`src/rtl/vp_pattern_gen.sv`:
```
// vp_pattern_gen: raster video source (DE/HSYNC/VSYNC/RGB) with eight selectable test patterns.
// Latency: one cycle from the (h_cnt,v_cnt) position to the registered outputs.
// Flow control: en low freezes position, LFSR and box; outputs idle (DE=0, syncs inactive, pixel=0).
//
// Ports:
//   clk, rst            pixel clock, synchronous active-high reset
//   en                  run enable
//   mode, fg_color      pattern select and foreground {R,G,B}, both sampled at frame start
//   de_out, h_sync_out,
//   v_sync_out          registered timing outputs (sync level set by SYNC_POL)
//   pixel_out           registered {R,G,B}, zero outside the active area
//   frame_start         one-cycle pulse alongside pixel (0,0)
module vp_pattern_gen #(
  parameter int H_ACTIVE   = 64,
  parameter int H_FP       = 4,
  parameter int H_SYNC     = 8,
  parameter int H_BP       = 4,
  parameter int V_ACTIVE   = 48,
  parameter int V_FP       = 2,
  parameter int V_SYNC     = 2,
  parameter int V_BP       = 2,
  parameter bit SYNC_POL   = 1'b1,
  parameter int CHECK_LOG2 = 3,
  parameter int BOX_SIZE   = 8
) (
  input  logic        clk,
  input  logic        rst,
  input  logic        en,
  input  logic [2:0]  mode,
  input  logic [23:0] fg_color,
  output logic        de_out,
  output logic        h_sync_out,
  output logic        v_sync_out,
  output logic [23:0] pixel_out,
  output logic        frame_start
);
  localparam int H_TOTAL = H_ACTIVE + H_FP + H_SYNC + H_BP;
  localparam int V_TOTAL = V_ACTIVE + V_FP + V_SYNC + V_BP;
  localparam int HW      = $clog2(H_TOTAL);
  localparam int VW      = $clog2(V_TOTAL);
  localparam int BAR_W   = H_ACTIVE / 8;
  localparam int BW      = (BAR_W > 1) ? $clog2(BAR_W) : 1;

  logic [HW-1:0] h_cnt;
  logic [VW-1:0] v_cnt;
  logic [BW-1:0] bar_pix;   // position inside the current colour bar
  logic [2:0]    bar_idx;   // current colour bar, tracks h_cnt without a divider
  logic [2:0]    mode_q;
  logic [23:0]   fg_q;
  logic [23:0]   lfsr;
  logic [HW-1:0] box_x;
  logic [VW-1:0] box_y;
  logic          started;   // a frame has begun since reset; the box only moves after that

  logic          at_origin, de_c, hs_c, vs_c, in_box, chk;
  logic [2:0]    mode_eff;
  logic [23:0]   fg_eff, lfsr_eff, pix_c, bar_col;
  logic [HW-1:0] box_x_adv, box_x_eff;
  logic [VW-1:0] box_y_adv, box_y_eff;
  logic [7:0]    grey_x, grey_y;

  function automatic logic [23:0] lfsr_step(input logic [23:0] s);
    // Fibonacci form, taps 24,23,22,17
    return {s[22:0], s[23] ^ s[22] ^ s[21] ^ s[16]};
  endfunction

  always_comb begin
    // Pixel (0,0) is decoded on the same edge that latches the frame
    // parameters, so it must already see the new mode, colour, seed and box.
    at_origin = (h_cnt == '0) && (v_cnt == '0);
    mode_eff  = at_origin ? mode : mode_q;
    fg_eff    = at_origin ? fg_color : fg_q;
    lfsr_eff  = at_origin ? 24'h000001 : lfsr;

    box_x_adv = HW'(int'(box_x) + 1);
    box_y_adv = box_y;
    if (int'(box_x) + 1 + BOX_SIZE > H_ACTIVE) begin
      box_x_adv = '0;
      if (int'(box_y) + 1 + BOX_SIZE > V_ACTIVE) box_y_adv = '0;
      else                                       box_y_adv = VW'(int'(box_y) + 1);
    end
    box_x_eff = (at_origin && started) ? box_x_adv : box_x;
    box_y_eff = (at_origin && started) ? box_y_adv : box_y;

    de_c = (int'(h_cnt) < H_ACTIVE) && (int'(v_cnt) < V_ACTIVE);
    hs_c = (int'(h_cnt) >= H_ACTIVE + H_FP) && (int'(h_cnt) < H_ACTIVE + H_FP + H_SYNC);
    vs_c = (int'(v_cnt) >= V_ACTIVE + V_FP) && (int'(v_cnt) < V_ACTIVE + V_FP + V_SYNC);

    in_box = (int'(h_cnt) >= int'(box_x_eff)) && (int'(h_cnt) < int'(box_x_eff) + BOX_SIZE) &&
             (int'(v_cnt) >= int'(box_y_eff)) && (int'(v_cnt) < int'(box_y_eff) + BOX_SIZE);
    grey_x = 8'(h_cnt);
    grey_y = 8'(v_cnt);
    chk    = 1'(h_cnt >> CHECK_LOG2) ^ 1'(v_cnt >> CHECK_LOG2);

    case (bar_idx)
      3'd0:    bar_col = 24'hFFFFFF;
      3'd1:    bar_col = 24'hFFFF00;
      3'd2:    bar_col = 24'h00FFFF;
      3'd3:    bar_col = 24'h00FF00;
      3'd4:    bar_col = 24'hFF00FF;
      3'd5:    bar_col = 24'hFF0000;
      3'd6:    bar_col = 24'h0000FF;
      default: bar_col = 24'h000000;
    endcase

    case (mode_eff)
      3'd0:    pix_c = fg_eff;
      3'd1:    pix_c = {grey_x, grey_x, grey_x};
      3'd2:    pix_c = {grey_y, grey_y, grey_y};
      3'd3:    pix_c = chk ? fg_eff : 24'h000000;
      3'd4:    pix_c = bar_col;
      3'd5:    pix_c = in_box ? fg_eff : 24'h000000;
      3'd6:    pix_c = lfsr_eff;
      default: pix_c = 24'h000000;
    endcase
  end

  always_ff @(posedge clk) begin
    if (rst) begin
      h_cnt       <= '0;
      v_cnt       <= '0;
      bar_pix     <= '0;
      bar_idx     <= '0;
      mode_q      <= '0;
      fg_q        <= '0;
      lfsr        <= 24'h000001;
      box_x       <= '0;
      box_y       <= '0;
      started     <= 1'b0;
      de_out      <= 1'b0;
      h_sync_out  <= ~SYNC_POL;
      v_sync_out  <= ~SYNC_POL;
      pixel_out   <= '0;
      frame_start <= 1'b0;
    end else if (!en) begin
      de_out      <= 1'b0;
      h_sync_out  <= ~SYNC_POL;
      v_sync_out  <= ~SYNC_POL;
      pixel_out   <= '0;
      frame_start <= 1'b0;
    end else begin
      de_out      <= de_c;
      h_sync_out  <= hs_c ? SYNC_POL : ~SYNC_POL;
      v_sync_out  <= vs_c ? SYNC_POL : ~SYNC_POL;
      pixel_out   <= de_c ? pix_c : 24'h000000;
      frame_start <= at_origin;

      if (at_origin) begin
        mode_q  <= mode;
        fg_q    <= fg_color;
        box_x   <= box_x_eff;
        box_y   <= box_y_eff;
        started <= 1'b1;
      end
      lfsr <= de_c ? lfsr_step(lfsr_eff) : lfsr_eff;

      if (int'(h_cnt) == H_TOTAL - 1) begin
        h_cnt   <= '0;
        bar_pix <= '0;
        bar_idx <= '0;
        if (int'(v_cnt) == V_TOTAL - 1) v_cnt <= '0;
        else                             v_cnt <= v_cnt + VW'(1);
      end else begin
        h_cnt <= h_cnt + HW'(1);
        if (int'(bar_pix) == BAR_W - 1) begin
          bar_pix <= '0;
          bar_idx <= bar_idx + 3'd1;
        end else begin
          bar_pix <= bar_pix + BW'(1);
        end
      end
    end
  end
endmodule
```
`config.mk`:
```
export PLATFORM = asap7
export DESIGN_NAME = vp_pattern_gen
export DESIGN_NICKNAME = d
export VERILOG_FILES = /design/src/rtl/vp_pattern_gen.sv
export SDC_FILE = /design/constraint.sdc
export NUM_CORES = 1
export LEC_CHECK = 0
export BUFFER_PORTS_ARGS = -buffer_cell BUFx2_ASAP7_75t_R
export CAP_MARGIN = 20
export CORE_ASPECT_RATIO = 0.75
export CORE_UTILIZATION = 45
export CORNER = BC
export CTS_CLUSTER_SIZE = 10
export DETAILED_ROUTE_END_ITERATION = 16
export SYNTH_ARGS = -nofsm -noshare
export SYNTH_HDL_FRONTEND = slang
export SYNTH_SLANG_ARGS = --single-unit
```
`constraint.sdc`:
```
# times in ps, capacitances in fF
create_clock -name clk -period 380 [get_ports clk]
set_input_delay 38 -clock clk [delete_from_list [all_inputs] [get_ports clk]]
set_output_delay 38 -clock clk [all_outputs]
set_load 0.5 [all_outputs]
```
==> summary.md, run 1 <==
| Metric | Value |
|---|---|
| Critical path required time | `426 ps` |
| Fill count | `1,128` |
| Post-synthesis sequential area ratio | `32.1%` |
| Netlist cell types | `43` |
| CP delay by family, top | `compound AO/OA/AOI/OAI gates` |
| Worst Setup Start Kind | `flip-flop` |
| CTS tree | `built` |
| Critical Path Sink Type | `flip-flop` |
| Seq cells post-synth | `around 110` |
| Critical Path Source | `h_cnt[2]$_SDFFE_PP0P_` |
| Mapped Nets | `842` |
| # port buffers | `57` |
| Die area | `291 µm²` |
| Reg2Reg Launch Point | `h_cnt[2]$_SDFFE_PP0P_` |
| Via density | `slightly above 8` |
| DP Worst Slack | `44.6 ps` |
| Highest clock rate | `between 2 and 3 GHz` |
| Setup_tns | `0 ps` |
| CTS sink count | `112` |
| Num CTS Buffers | `9` |
| Power density over the cells | `~10,000 nW/µm²` |
| Die Y | `15.0 µm` |
| Worst skew pair latency | `53 ps` |
| Cell Chain, Critical Path | `AND3x1 -> AND2x2 -> AND3x1 -> OA211x2 -> AOI211x1 -> AND5x1 -> OA211x2 -> OA21x2 -> AO21x2` |
| Clock transition at path regs | `25 ps` |
| Total I/O pin count | `58` |
| Post-layout minimum cycle time | `342 ps` |
| Wirelength per Cell | `2.51 µm` |
| Post-CTS Repair Setup Buffers | `0` |
| Status | `complete, no violations` |
| Top_reg_cell synth | `DFFHQNx1` |
| Reg power frac | `46.5%` |
| Crit path DAT | `388 ps` |
| Final hold vios | `0` |
| Pint | `~750 µW` |
| Initial Util | `46.3%` |
| Number of global-route vias before repair | `6,379` |
| Maximum vdd drop | `0.00325 V` |
| Setup violations, final | `0` |
| N_diodes | `0` |
| Skew final | `4.74 ps` |
| Final HPWL DP | `1710 µm` |
| Clock power share | `28.3%` |
| CP Max Fanout | `24` |
| Most Used Layer, Global Route | `M2` |
| Mapped Area | `~100 µm²` |
| Post-CTS sizing | `0` |
| Largest net degree at the start of global routing | `74` |
| M3 Use GR | `15.4%` |
| Max-cap violations | `0` |
| Logic pwr share | `25.2%` |
| Syn avg cell area | `0.125 µm²` |
| DRT Wirelength | `~2300 µm` |
| Rel. slew slack | `between 40% and 50%` |
| Worst slew pin tran | `164 ps` |
| Most common cell after layout, fill and taps aside | `DFFHQNx1` |
| Gr ovfl total | `0` |
| Cells after synthesis | `812` |
| M4 Use GR | `slightly below 3%` |
| H-tree depth | `3` |
| Slowest stage delay, CP | `41 ps` |
| Core area | `220 µm²` |
| Root Driver | `BUFx4` |
| Die Wd | `19.4 µm` |
| Overall global routing resource usage | `9.65%` |
| Switching Fraction | `30.6%` |
| First-pass GRT wire length | `3520 µm` |
| Hold path start | `fg_color[11]` |
| Final Util | `48.6%` |
| FF/Latch Area | `32.7 µm²` |
| Tcrit/Tclk final | `around nine tenths` |
| Most frequent cells in the layout | `112 x DFFHQNx1, 75 x NAND2x1, 70 x AND2x2` |
| Final instance area | `107 µm²` |
| FP Rows | `47` |
| Placed Area | `104 µm²` |
| Multi-input logic area | `60.2 µm²` |
| Overall Power | `1090 µW` |
| M2 global-route usage | `27.4%` |
| NetSw | `333 µW` |
| Ys async rst share | `0%` |
| Via Count | `7,627` |
| Drt first pass iters | `4` |
| Area grow syn2layout | `4.98%` |
| Remaining antenna violation count | `0` |
| Clock Tree Buf Depth | `2` |
| Residual DRC | `0` |
| Post-route worst setup slack | `38.3 ps` |
| Yosys Warn Count | `1` |
| WP buf/inv | `0` |
| Initial detailed-routing violation count | `between 200 and 250` |
| RSZ-0062 raised after global routing | `false` |
| Worst Path Class, Setup | `flip-flop to flip-flop` |
| Placer Congestion | `0.585` |
| Hold-fix buffer count after cts | `0` |
| Nets | `861` |
| Count of final max-slew check failures | `0` |
| Lkg Pwr | `approximately 0.071 µW` |
| CP max-delay cell | `DFFHQNx1` |
| Share of cells above drive strength 1 | `about 38%` |
| Hold Path Class | `input port to flip-flop` |
==> power by group through the flow <==
stage	logic, µW	clock network, µW	registers (µW)
floorplan	251	0	514
global placement	268	0	522
detailed placement	271	0	522
CTS	272	311	505
global route	285	322	507
finish	274	307	505
==> cells in the mapped netlist (10+ instances only) <==
cell | n | area, µm²
NAND2x1 | 76 | 6.65
INVx1 | 65 | 2.84
XNOR2x2 | 13 | 2.08
AND4x1 | 17 | 1.74
OR3x1 | 45 | 3.94
OA21x2 | 18 | 1.84
DFFHQNx1 | 112 | 32.7
BUFx2 | 42 | 3.06
NOR2x1 | 33 | 2.89
AO21x1 | 37 | 3.24
AO21x2 | 21 | 2.14
OR2x2 | 11 | 0.962
OA211x2 | 61 | 7.12
AOI21x1 | 16 | 1.87
BUFx3 | 10 | 0.875
AND2x2 | 70 | 6.12
BUFx6f | 11 | 1.60
AND3x1 | 39 | 3.41
AO22x1 | 23 | 3.02
OAI22x1 | 31 | 4.52
==> routing by layer <==
layer	routed length (µm)	vias up
M1	-	2883
M2	1080	4216
M3	955	481
M4	252	47
M5	45	0
M6	0	0
M7	0	-
==> state kept, by name (all words and copies together) (netlist names) <==
name,flops
frame_start,1
lfsr,24
de_out,1
h_sync_out,1
box_x,7
v_cnt,6
box_y,6
bar_idx,3
fg_q,24
pixel_out,24
bar_pix,3
started,1
v_sync_out,1
mode_q,3
h_cnt,7
==> final cells by class <==
class / instances / area share [%]
Inverter: 65 / 2.66
Tap cell: 94 / 2.56
Multi-Input combinational cell: 567 / 56.4
Timing Repair Buffer: 76 / 5.50
Sequential cell: 112 / 30.6
Clock buffer: 13 / 1.90
Clock inverter: 3 / 0.464
==> path summary, 6_finish.rpt <==
path                         endpoint  depth (start not counted)  slack (ps)
max          pixel_out[23]$_SDFF_PP0_                          9          38
min             fg_q[11]$_SDFFE_PP0P_                          2           4
max reg2reg  pixel_out[23]$_SDFF_PP0_                          9          38
min reg2reg   bar_pix[2]$_SDFFE_PP0P_                          2          46
==> per-stage QoR <==
stage / cells / hold WS (ps)
3_3_place_gp: 914 / 44.9
4_1_cts: 930 / 2.19
5_1_grt: 930 / 0.606
3_5_place_dp: 914 / 45.5
6_report: 930 / 4.35
2_1_floorplan: 812 / 43.9
==> worst register-to-register path, stage delays in order (launching register included) <==
cell and delay (ps):
DFFHQNx1 41, AND3x1 23, AND2x2 41, AND3x1 47, OA211x2 41, AOI211x1 21
AND5x1 32, OA211x2 20, OA21x2 40, AO21x2 28
==> logic make-up after synthesis <==
logic type,Yosys count,share of synthesized area (%)
flip-flops,112,32.1
buffers and inverters,133,8.81
XOR/XNOR,17,2.69
AND/OR/NAND/NOR,309,27.4
AO/OA/AOI/OAI,239,28.8
adder cells (fa/ha/maj),2,0.258
Power figures use the tool's default switching activity.
==> inputs of run 2 (changes only) <==
--- a/config.mk
+++ b/config.mk
@@ -12,6 +12,7 @@
 export CORNER = BC
 export CTS_CLUSTER_SIZE = 10
 export DETAILED_ROUTE_END_ITERATION = 16
+export PLACE_DENSITY = 0.67
 export SYNTH_ARGS = -nofsm -noshare
 export SYNTH_HDL_FRONTEND = slang
 export SYNTH_SLANG_ARGS = --single-unit
==> constraint.sdc (replaced) <==
# times in ps, capacitances in fF
create_clock -name clk -period 405 [get_ports clk]
set_input_delay 40.5 -clock clk [delete_from_list [all_inputs] [get_ports clk]]
set_output_delay 40.5 -clock clk [all_outputs]
set_load 0.5 [all_outputs]
==> summary.md, run 2 (same netlist as run 1, synthesis figures left out) <==
| Metric | Value |
|---|---|
| Status | `complete, no violations` |
| Setup violations, final | `0 (unchanged)` |
| Logic pwr share | `26.5% (+1.3 points)` |
| Lkg Pwr | `0.0705 µW (-1.2%)` |
| Final Util | `48.2% (-0.40 points)` |
| Overall Power | `964 µW (-11%)` |
| Rel. slew slack | `42.7% (-5.9 points)` |
| Gr ovfl total | `0 (unchanged)` |
| Overall global routing resource usage | `8.98% (-0.67 points)` |
| Clock power share | `24.4% (-3.9 points)` |
| Via Count | `7,355 (-3.6%)` |
| Worst Setup Start Kind | `flip-flop` |
| Post-CTS Repair Setup Buffers | `0 (unchanged)` |
| CTS sink count | `112 (unchanged)` |
| Total I/O pin count | `58 (unchanged)` |
| Pint | `654 µW (-13%)` |
| Highest clock rate | `2.81 GHz (-4.1%)` |
| FP Rows | `47 (unchanged)` |
| Largest registers | `fg_q: 24 flops, lfsr: 24 flops, pixel_out: 24 flops` |
| Final HPWL DP | `1530 µm (-11%)` |
| Post-layout minimum cycle time | `356 ps (+14.7 ps)` |
| DRT Wirelength | `2160 µm (-7.3%)` |
| Share of cells above drive strength 1 | `37.5% (-0.15 points)` |
| Root Driver | `BUFx4` |
| Crit path DAT | `408 ps (+20 ps)` |
| Residual DRC | `0 (unchanged)` |
| Number of global-route vias before repair | `6,354 (-0.39%)` |
| Worst skew pair latency | `52 ps (about the same)` |
| Max-cap violations | `0 (unchanged)` |
| RSZ-0062 raised after global routing | `false` |
| Area grow syn2layout | `4.11%` |
| Post-CTS sizing | `0 (unchanged)` |
| Setup_tns | `0 ps (unchanged)` |
| Switching Fraction | `32.1% (+1.5 points)` |
| CTS tree | `built` |
| Reg power frac | `49.1% (+2.6 points)` |
| Clock transition at path regs | `25 ps (about the same)` |
| Die Y | `15.0 µm (unchanged)` |
| N_diodes | `0 (unchanged)` |
| Tcrit/Tclk final | `88.0% (-1.9 points)` |
| Largest net degree at the start of global routing | `74 (unchanged)` |
| Most frequent cells in the layout | `112 x DFFHQNx1, 75 x NAND2x1, 70 x AND2x2` |
| Hold Path Class | `input port to flip-flop` |
| Most common cell after layout, fill and taps aside | `DFFHQNx1` |
| Die Wd | `19.4 µm (unchanged)` |
| First-pass GRT wire length | `3330 µm (-5.3%)` |
| NetSw | `310 µW (-6.9%)` |
| CP Max Fanout | `51 (+110%)` |
| Worst slew pin tran | `183 ps (+18.8 ps)` |
| Power density over the cells | `9100 nW/µm² (-10%)` |
| Worst Path Class, Setup | `flip-flop to flip-flop` |
| R2r setup slk | `49 ps (+10 ps)` |
| Hold-fix buffer count after cts | `0 (unchanged)` |
| Critical path required time | `456 ps (+30 ps)` |
| Maximum vdd drop | `0.00243 V (-25%)` |
| Clock Tree Buf Depth | `2 (unchanged)` |
| Via density | `7.93 (-3.4%)` |
| # port buffers | `57 (unchanged)` |
| Count of final max-slew check failures | `0 (unchanged)` |
| H-tree depth | `3 (unchanged)` |
| Wirelength per Cell | `2.33 µm (-7.1%)` |
| Initial Util | `46.3% (unchanged)` |
| Skew final | `5.01 ps (+0.266 ps)` |
| Die area | `291 µm² (unchanged)` |
| Drt first pass iters | `4 (unchanged)` |
| Placer Congestion | `0.569 (-2.8%)` |
| Remaining antenna violation count | `0 (unchanged)` |
| Initial detailed-routing violation count | `167 (-31%)` |
| Num CTS Buffers | `9 (unchanged)` |
| Nets | `860 (-0.12%)` |
| Core area | `220 µm² (unchanged)` |
| Critical Path Sink Type | `flip-flop` |
| Final hold vios | `0 (unchanged)` |
==> run 2: cell count changes in the layout (fill, tap and decap cells not counted) <==
cell	delta
INVx6	+3
BUFx12	+1
INVx3	-1
BUFx4f	-1
BUFx3	-1
BUFx24	-2
CKINVDCx5p33	-1
==> run 2: metal layers <==
layer | up-vias | routed length [µm] | share of wire, % | GRT usage, %
M2 | 4005 | 972 | 45 | 24.1
M3 | 430 | 922 | 43 | 15.5
M5 | 0 | 29 | 1.3 | 1.37
M1 | 2880 | - | - | -
M7 | - | 0 | 0 | 0
M6 | 0 | 0 | 0 | 0
M4 | 40 | 239 | 11 | 2.96
==> run 2: path summary, 6_finish.rpt <==
check	from	end	cells past startpoint
max	h_cnt[5]$_SDFFE_PP0P_	pixel_out[22]$_SDFF_PP0_	9
min	rst	box_y[4]$_SDFFE_PP0P_	2
max reg2reg	h_cnt[5]$_SDFFE_PP0P_	pixel_out[22]$_SDFF_PP0_	9
min reg2reg	bar_pix[2]$_SDFFE_PP0P_	bar_pix[2]$_SDFFE_PP0P_	2
==> run 2: layout make-up <==
| cell class | instances | area (µm²) |
|---|---|---|
| clock buffer | 11 | 1.27 |
| clock inverter | 4 | 0.452 |
| fill | 1142 | 114 |
| inverter | 65 | 2.84 |
| multi-input combinational | 567 | 60.2 |
| sequential | 112 | 32.7 |
| tap | 94 | 2.74 |
| timing repair buffer | 75 | 5.79 |
==> run 2: power groups by stage <==
stage / sequential [µW] / clock (µW) / combinational [µW]
detailed placement: 489 / 0 / 254
global route: 475 / 248 / 267
global placement: 490 / 0 / 254
finish: 473 / 236 / 255
CTS: 473 / 238 / 255
floorplan: 483 / 0 / 235
==> run 2: worst max-delay path: stages, from the launching register on <==
cell and delay, ps:
DFFHQNx1 59, AND2x2 31, AND2x2 29, NAND2x1 38, AO21x2 33, NAND2x1 7, OA21x2 45, OA211x2 54
AO22x1 20, AO21x2 18
==> run 2: metrics by stage <==
| step | cell area [µm²] | std cells | setup slack (ps) | hold slack, ps |
|---|---|---|---|---|
| 2_1_floorplan | 102 | 812 | 103 | 43.9 |
| 3_3_place_gp | 104 | 913 | 52.8 | 44.8 |
| 3_5_place_dp | 104 | 913 | 50.3 | 45.2 |
| 4_1_cts | 106 | 928 | 52.8 | 5.83 |
| 5_1_grt | 106 | 928 | 36.8 | 3.57 |
| 6_report | 106 | 928 | 48.6 | 6.39 |
==> inputs of run 3 (changes only) <==
--- a/config.mk
+++ b/config.mk
@@ -5,7 +5,7 @@
 export SDC_FILE = /design/constraint.sdc
 export NUM_CORES = 1
 export LEC_CHECK = 0
-export BUFFER_PORTS_ARGS = -buffer_cell BUFx2_ASAP7_75t_R
+export BUFFER_PORTS_ARGS = -buffer_cell BUFx4_ASAP7_75t_R
 export CAP_MARGIN = 20
 export CORE_ASPECT_RATIO = 0.75
 export CORE_UTILIZATION = 45
==> summary.md, run 3 (same netlist as run 1, synthesis figures left out) <==
| Metric | Value |
|---|---|
| Lkg Pwr | `0.0723 µW (+2.5%)` |
| Reg2Reg Launch Point | `h_cnt[6]$_SDFFE_PP0P_` |
| DRT Wirelength | `2210 µm (+2.2%)` |
| Core area | `220 µm² (unchanged)` |
| Max-cap violations | `0 (unchanged)` |
| Overall global routing resource usage | `9.23% (+0.25 points)` |
| Via density | `8.12 (+2.5%)` |
| Skew final | `4.65 ps (-0.358 ps)` |
| Clock transition at path regs | `27 ps (+3 ps)` |
| Post-CTS Repair Setup Buffers | `0 (unchanged)` |
| Nets | `856 (-0.47%)` |
| Initial detailed-routing violation count | `169 (+1.2%)` |
| Post-CTS sizing | `0 (unchanged)` |
| Gr ovfl total | `0 (unchanged)` |
| Num CTS Buffers | `9 (unchanged)` |
| Largest registers | `fg_q: 24 flops, lfsr: 24 flops, pixel_out: 24 flops` |
| Fill count | `1,080 (-5.4%)` |
| R2r setup slk | `40 ps (-9 ps)` |
| N_diodes | `0 (unchanged)` |
| First-pass GRT wire length | `3450 µm (+3.5%)` |
| RSZ-0062 raised after global routing | `false` |
| Hold Path Class | `input port to flip-flop` |
| Crit path DAT | `419 ps (+11 ps)` |
| Largest net degree at the start of global routing | `74 (unchanged)` |
| Hold-fix buffer count after cts | `0 (unchanged)` |
| M3 wire len | `995 µm (+7.9%)` |
| R2r endpoint | `pixel_out[22]$_SDFF_PP0_` |
| Most frequent cells in the layout | `112 x DFFHQNx1, 75 x NAND2x1, 70 x AND2x2` |
| M2 global-route usage | `24.6% (+0.43 points)` |
| Total I/O pin count | `58 (unchanged)` |
| CP endpoint | `pixel_out[22]$_SDFF_PP0_` |
| Residual DRC | `0 (unchanged)` |
| # port buffers | `57 (unchanged)` |
| Highest clock rate | `2.74 GHz (-2.5%)` |
| Status | `complete, no violations` |
| Count of final max-slew check failures | `0 (unchanged)` |
| Critical path required time | `458 ps (+2 ps)` |
| Initial Util | `46.3% (unchanged)` |
| Die Y | `15.0 µm (unchanged)` |
| Most common cell after layout, fill and taps aside | `DFFHQNx1` |
| Critical Path Sink Type | `flip-flop` |
| Setup_tns | `0 ps (unchanged)` |
| Tcrit/Tclk final | `90.2% (+2.2 points)` |
| Most Used Layer, Global Route | `M2` |
| Final HPWL DP | `1600 µm (+5.1%)` |
| CP Max Fanout | `24 (-53%)` |
| Setup violations, final | `0 (unchanged)` |
| Wire length on M2 | `944 µm (-2.9%)` |
| Drt first pass iters | `4 (unchanged)` |
| FP Rows | `47 (unchanged)` |
| Worst Setup Start Kind | `flip-flop` |
| Rel. slew slack | `44.5% (+1.8 points)` |
| Worst slew pin tran | `177 ps (-5.78 ps)` |
| Number of global-route vias before repair | `6,648 (+4.6%)` |
| H-tree depth | `3 (unchanged)` |
| CTS sink count | `112 (unchanged)` |
| Final hold vios | `0 (unchanged)` |
| Wirelength per Cell | `2.39 µm (+2.5%)` |
| Power density over the cells | `9340 nW/µm² (+2.7%)` |
| Root Driver | `BUFx4` |
| Remaining antenna violation count | `0 (unchanged)` |
| Worst Path Class, Setup | `flip-flop to flip-flop` |
| WHS | `4.09 ps (-2.30 ps)` |
| Worst reg-to-reg path cell count | `9 (unchanged)` |
| Via Count | `7,514 (+2.2%)` |
| Area grow syn2layout | `6.34%` |
| Die area | `291 µm² (unchanged)` |
| Worst skew pair latency | `53 ps (about the same)` |
| Die Wd | `19.4 µm (unchanged)` |
| CTS tree | `built` |
| Share of cells above drive strength 1 | `37.3% (-0.23 points)` |
| M3 Use GR | `16.6% (+1.1 points)` |
| M4 Use GR | `2.62% (-0.34 points)` |
| Maximum vdd drop | `0.00261 V (+7.3%)` |
| Post-layout minimum cycle time | `365 ps (+8.98 ps)` |
| Placer Congestion | `0.593 (+4.2%)` |
| Critical Path Source | `h_cnt[6]$_SDFFE_PP0P_` |
| Clock Tree Buf Depth | `2 (unchanged)` |
| WL M4 | `238 µm (-0.42%)` |
[run 3: cell types whose count changed in the layout (fill, tap and decap cells not counted), moves of 2 or more]
cell	before	now
BUFx4	9	66
CKINVDCx8	0	2
BUFx2	57	0
BUFx3	17	13
[run 3: per-layer routing]
layer	part of all wire, %	up-vias
M6	0	0
M3	45	484
M7	0	-
M2	43	4124
M4	11	33
M5	1.4	0
M1	-	2873
[run 3: how the worst min path moves through the flow]
stage / from / endpoint / slack [ps] / depth (start not counted)
after global placement: bar_pix[2]$_SDFFE_PP0P_ / bar_pix[2]$_SDFFE_PP0P_ / 45 / 2
after CTS: rst / box_y[4]$_SDFFE_PP0P_ / 3 / 2
after detailed placement: bar_pix[2]$_SDFFE_PP0P_ / bar_pix[2]$_SDFFE_PP0P_ / 45 / 2
final: rst / box_y[4]$_SDFFE_PP0P_ / 4 / 2
after global routing: rst / box_y[4]$_SDFFE_PP0P_ / 2 / 2
after floorplan: bar_pix[2]$_SDFFE_PP0P_ / bar_pix[2]$_SDFFE_PP0P_ / 44 / 2
[run 3: worst max-delay path: stages (launching register included)]
cell,delay [ps]
DFFHQNx1,60
AND4x2,37
NAND2x2,15
OR3x1,62
OA211x2,57
AO21x1,19
AO211x2,17
OA211x2,25
OA21x2,32
AO21x2,30
[run 3: metrics by stage]
| stage | cell area [µm²] | setup WS, ps | utilization [%] | cells | total power (µW) |
|---|---|---|---|---|---|
| CTS | 108 | 45.6 | 49.2 | 925 | 1010 |
| global placement | 106 | 47.2 | 48.0 | 909 | 748 |
| finish | 108 | 39.6 | 49.2 | 925 | 1010 |
| detailed placement | 106 | 41.7 | 48.0 | 909 | 752 |
| global route | 108 | 30.5 | 49.2 | 925 | 1040 |
| floorplan | 102 | 103 | - | 812 | 718 |
[run 3: final cells by class]
| cell class | count | area [µm²] | share of cell area [%] |
|---|---|---|---|
| multi-input cells | 567 | 60.2 | 55.6 |
| flip-flops and latches | 112 | 32.7 | 30.2 |
| repair buffers | 71 | 7.10 | 6.56 |
| inverters | 65 | 2.84 | 2.63 |
| well taps | 94 | 2.74 | 2.53 |
| clock buffers | 10 | 1.36 | 1.25 |
| clock inverters | 6 | 1.33 | 1.23 |
[run 3: report_power, final]
group / total [µW] / switching, µW / internal (µW)
Sequential: 473 / 22.2 / 451
Clock: 274 / 170 / 104
Combinational: 264 / 139 / 126
Total: 1010 / 330 / 681
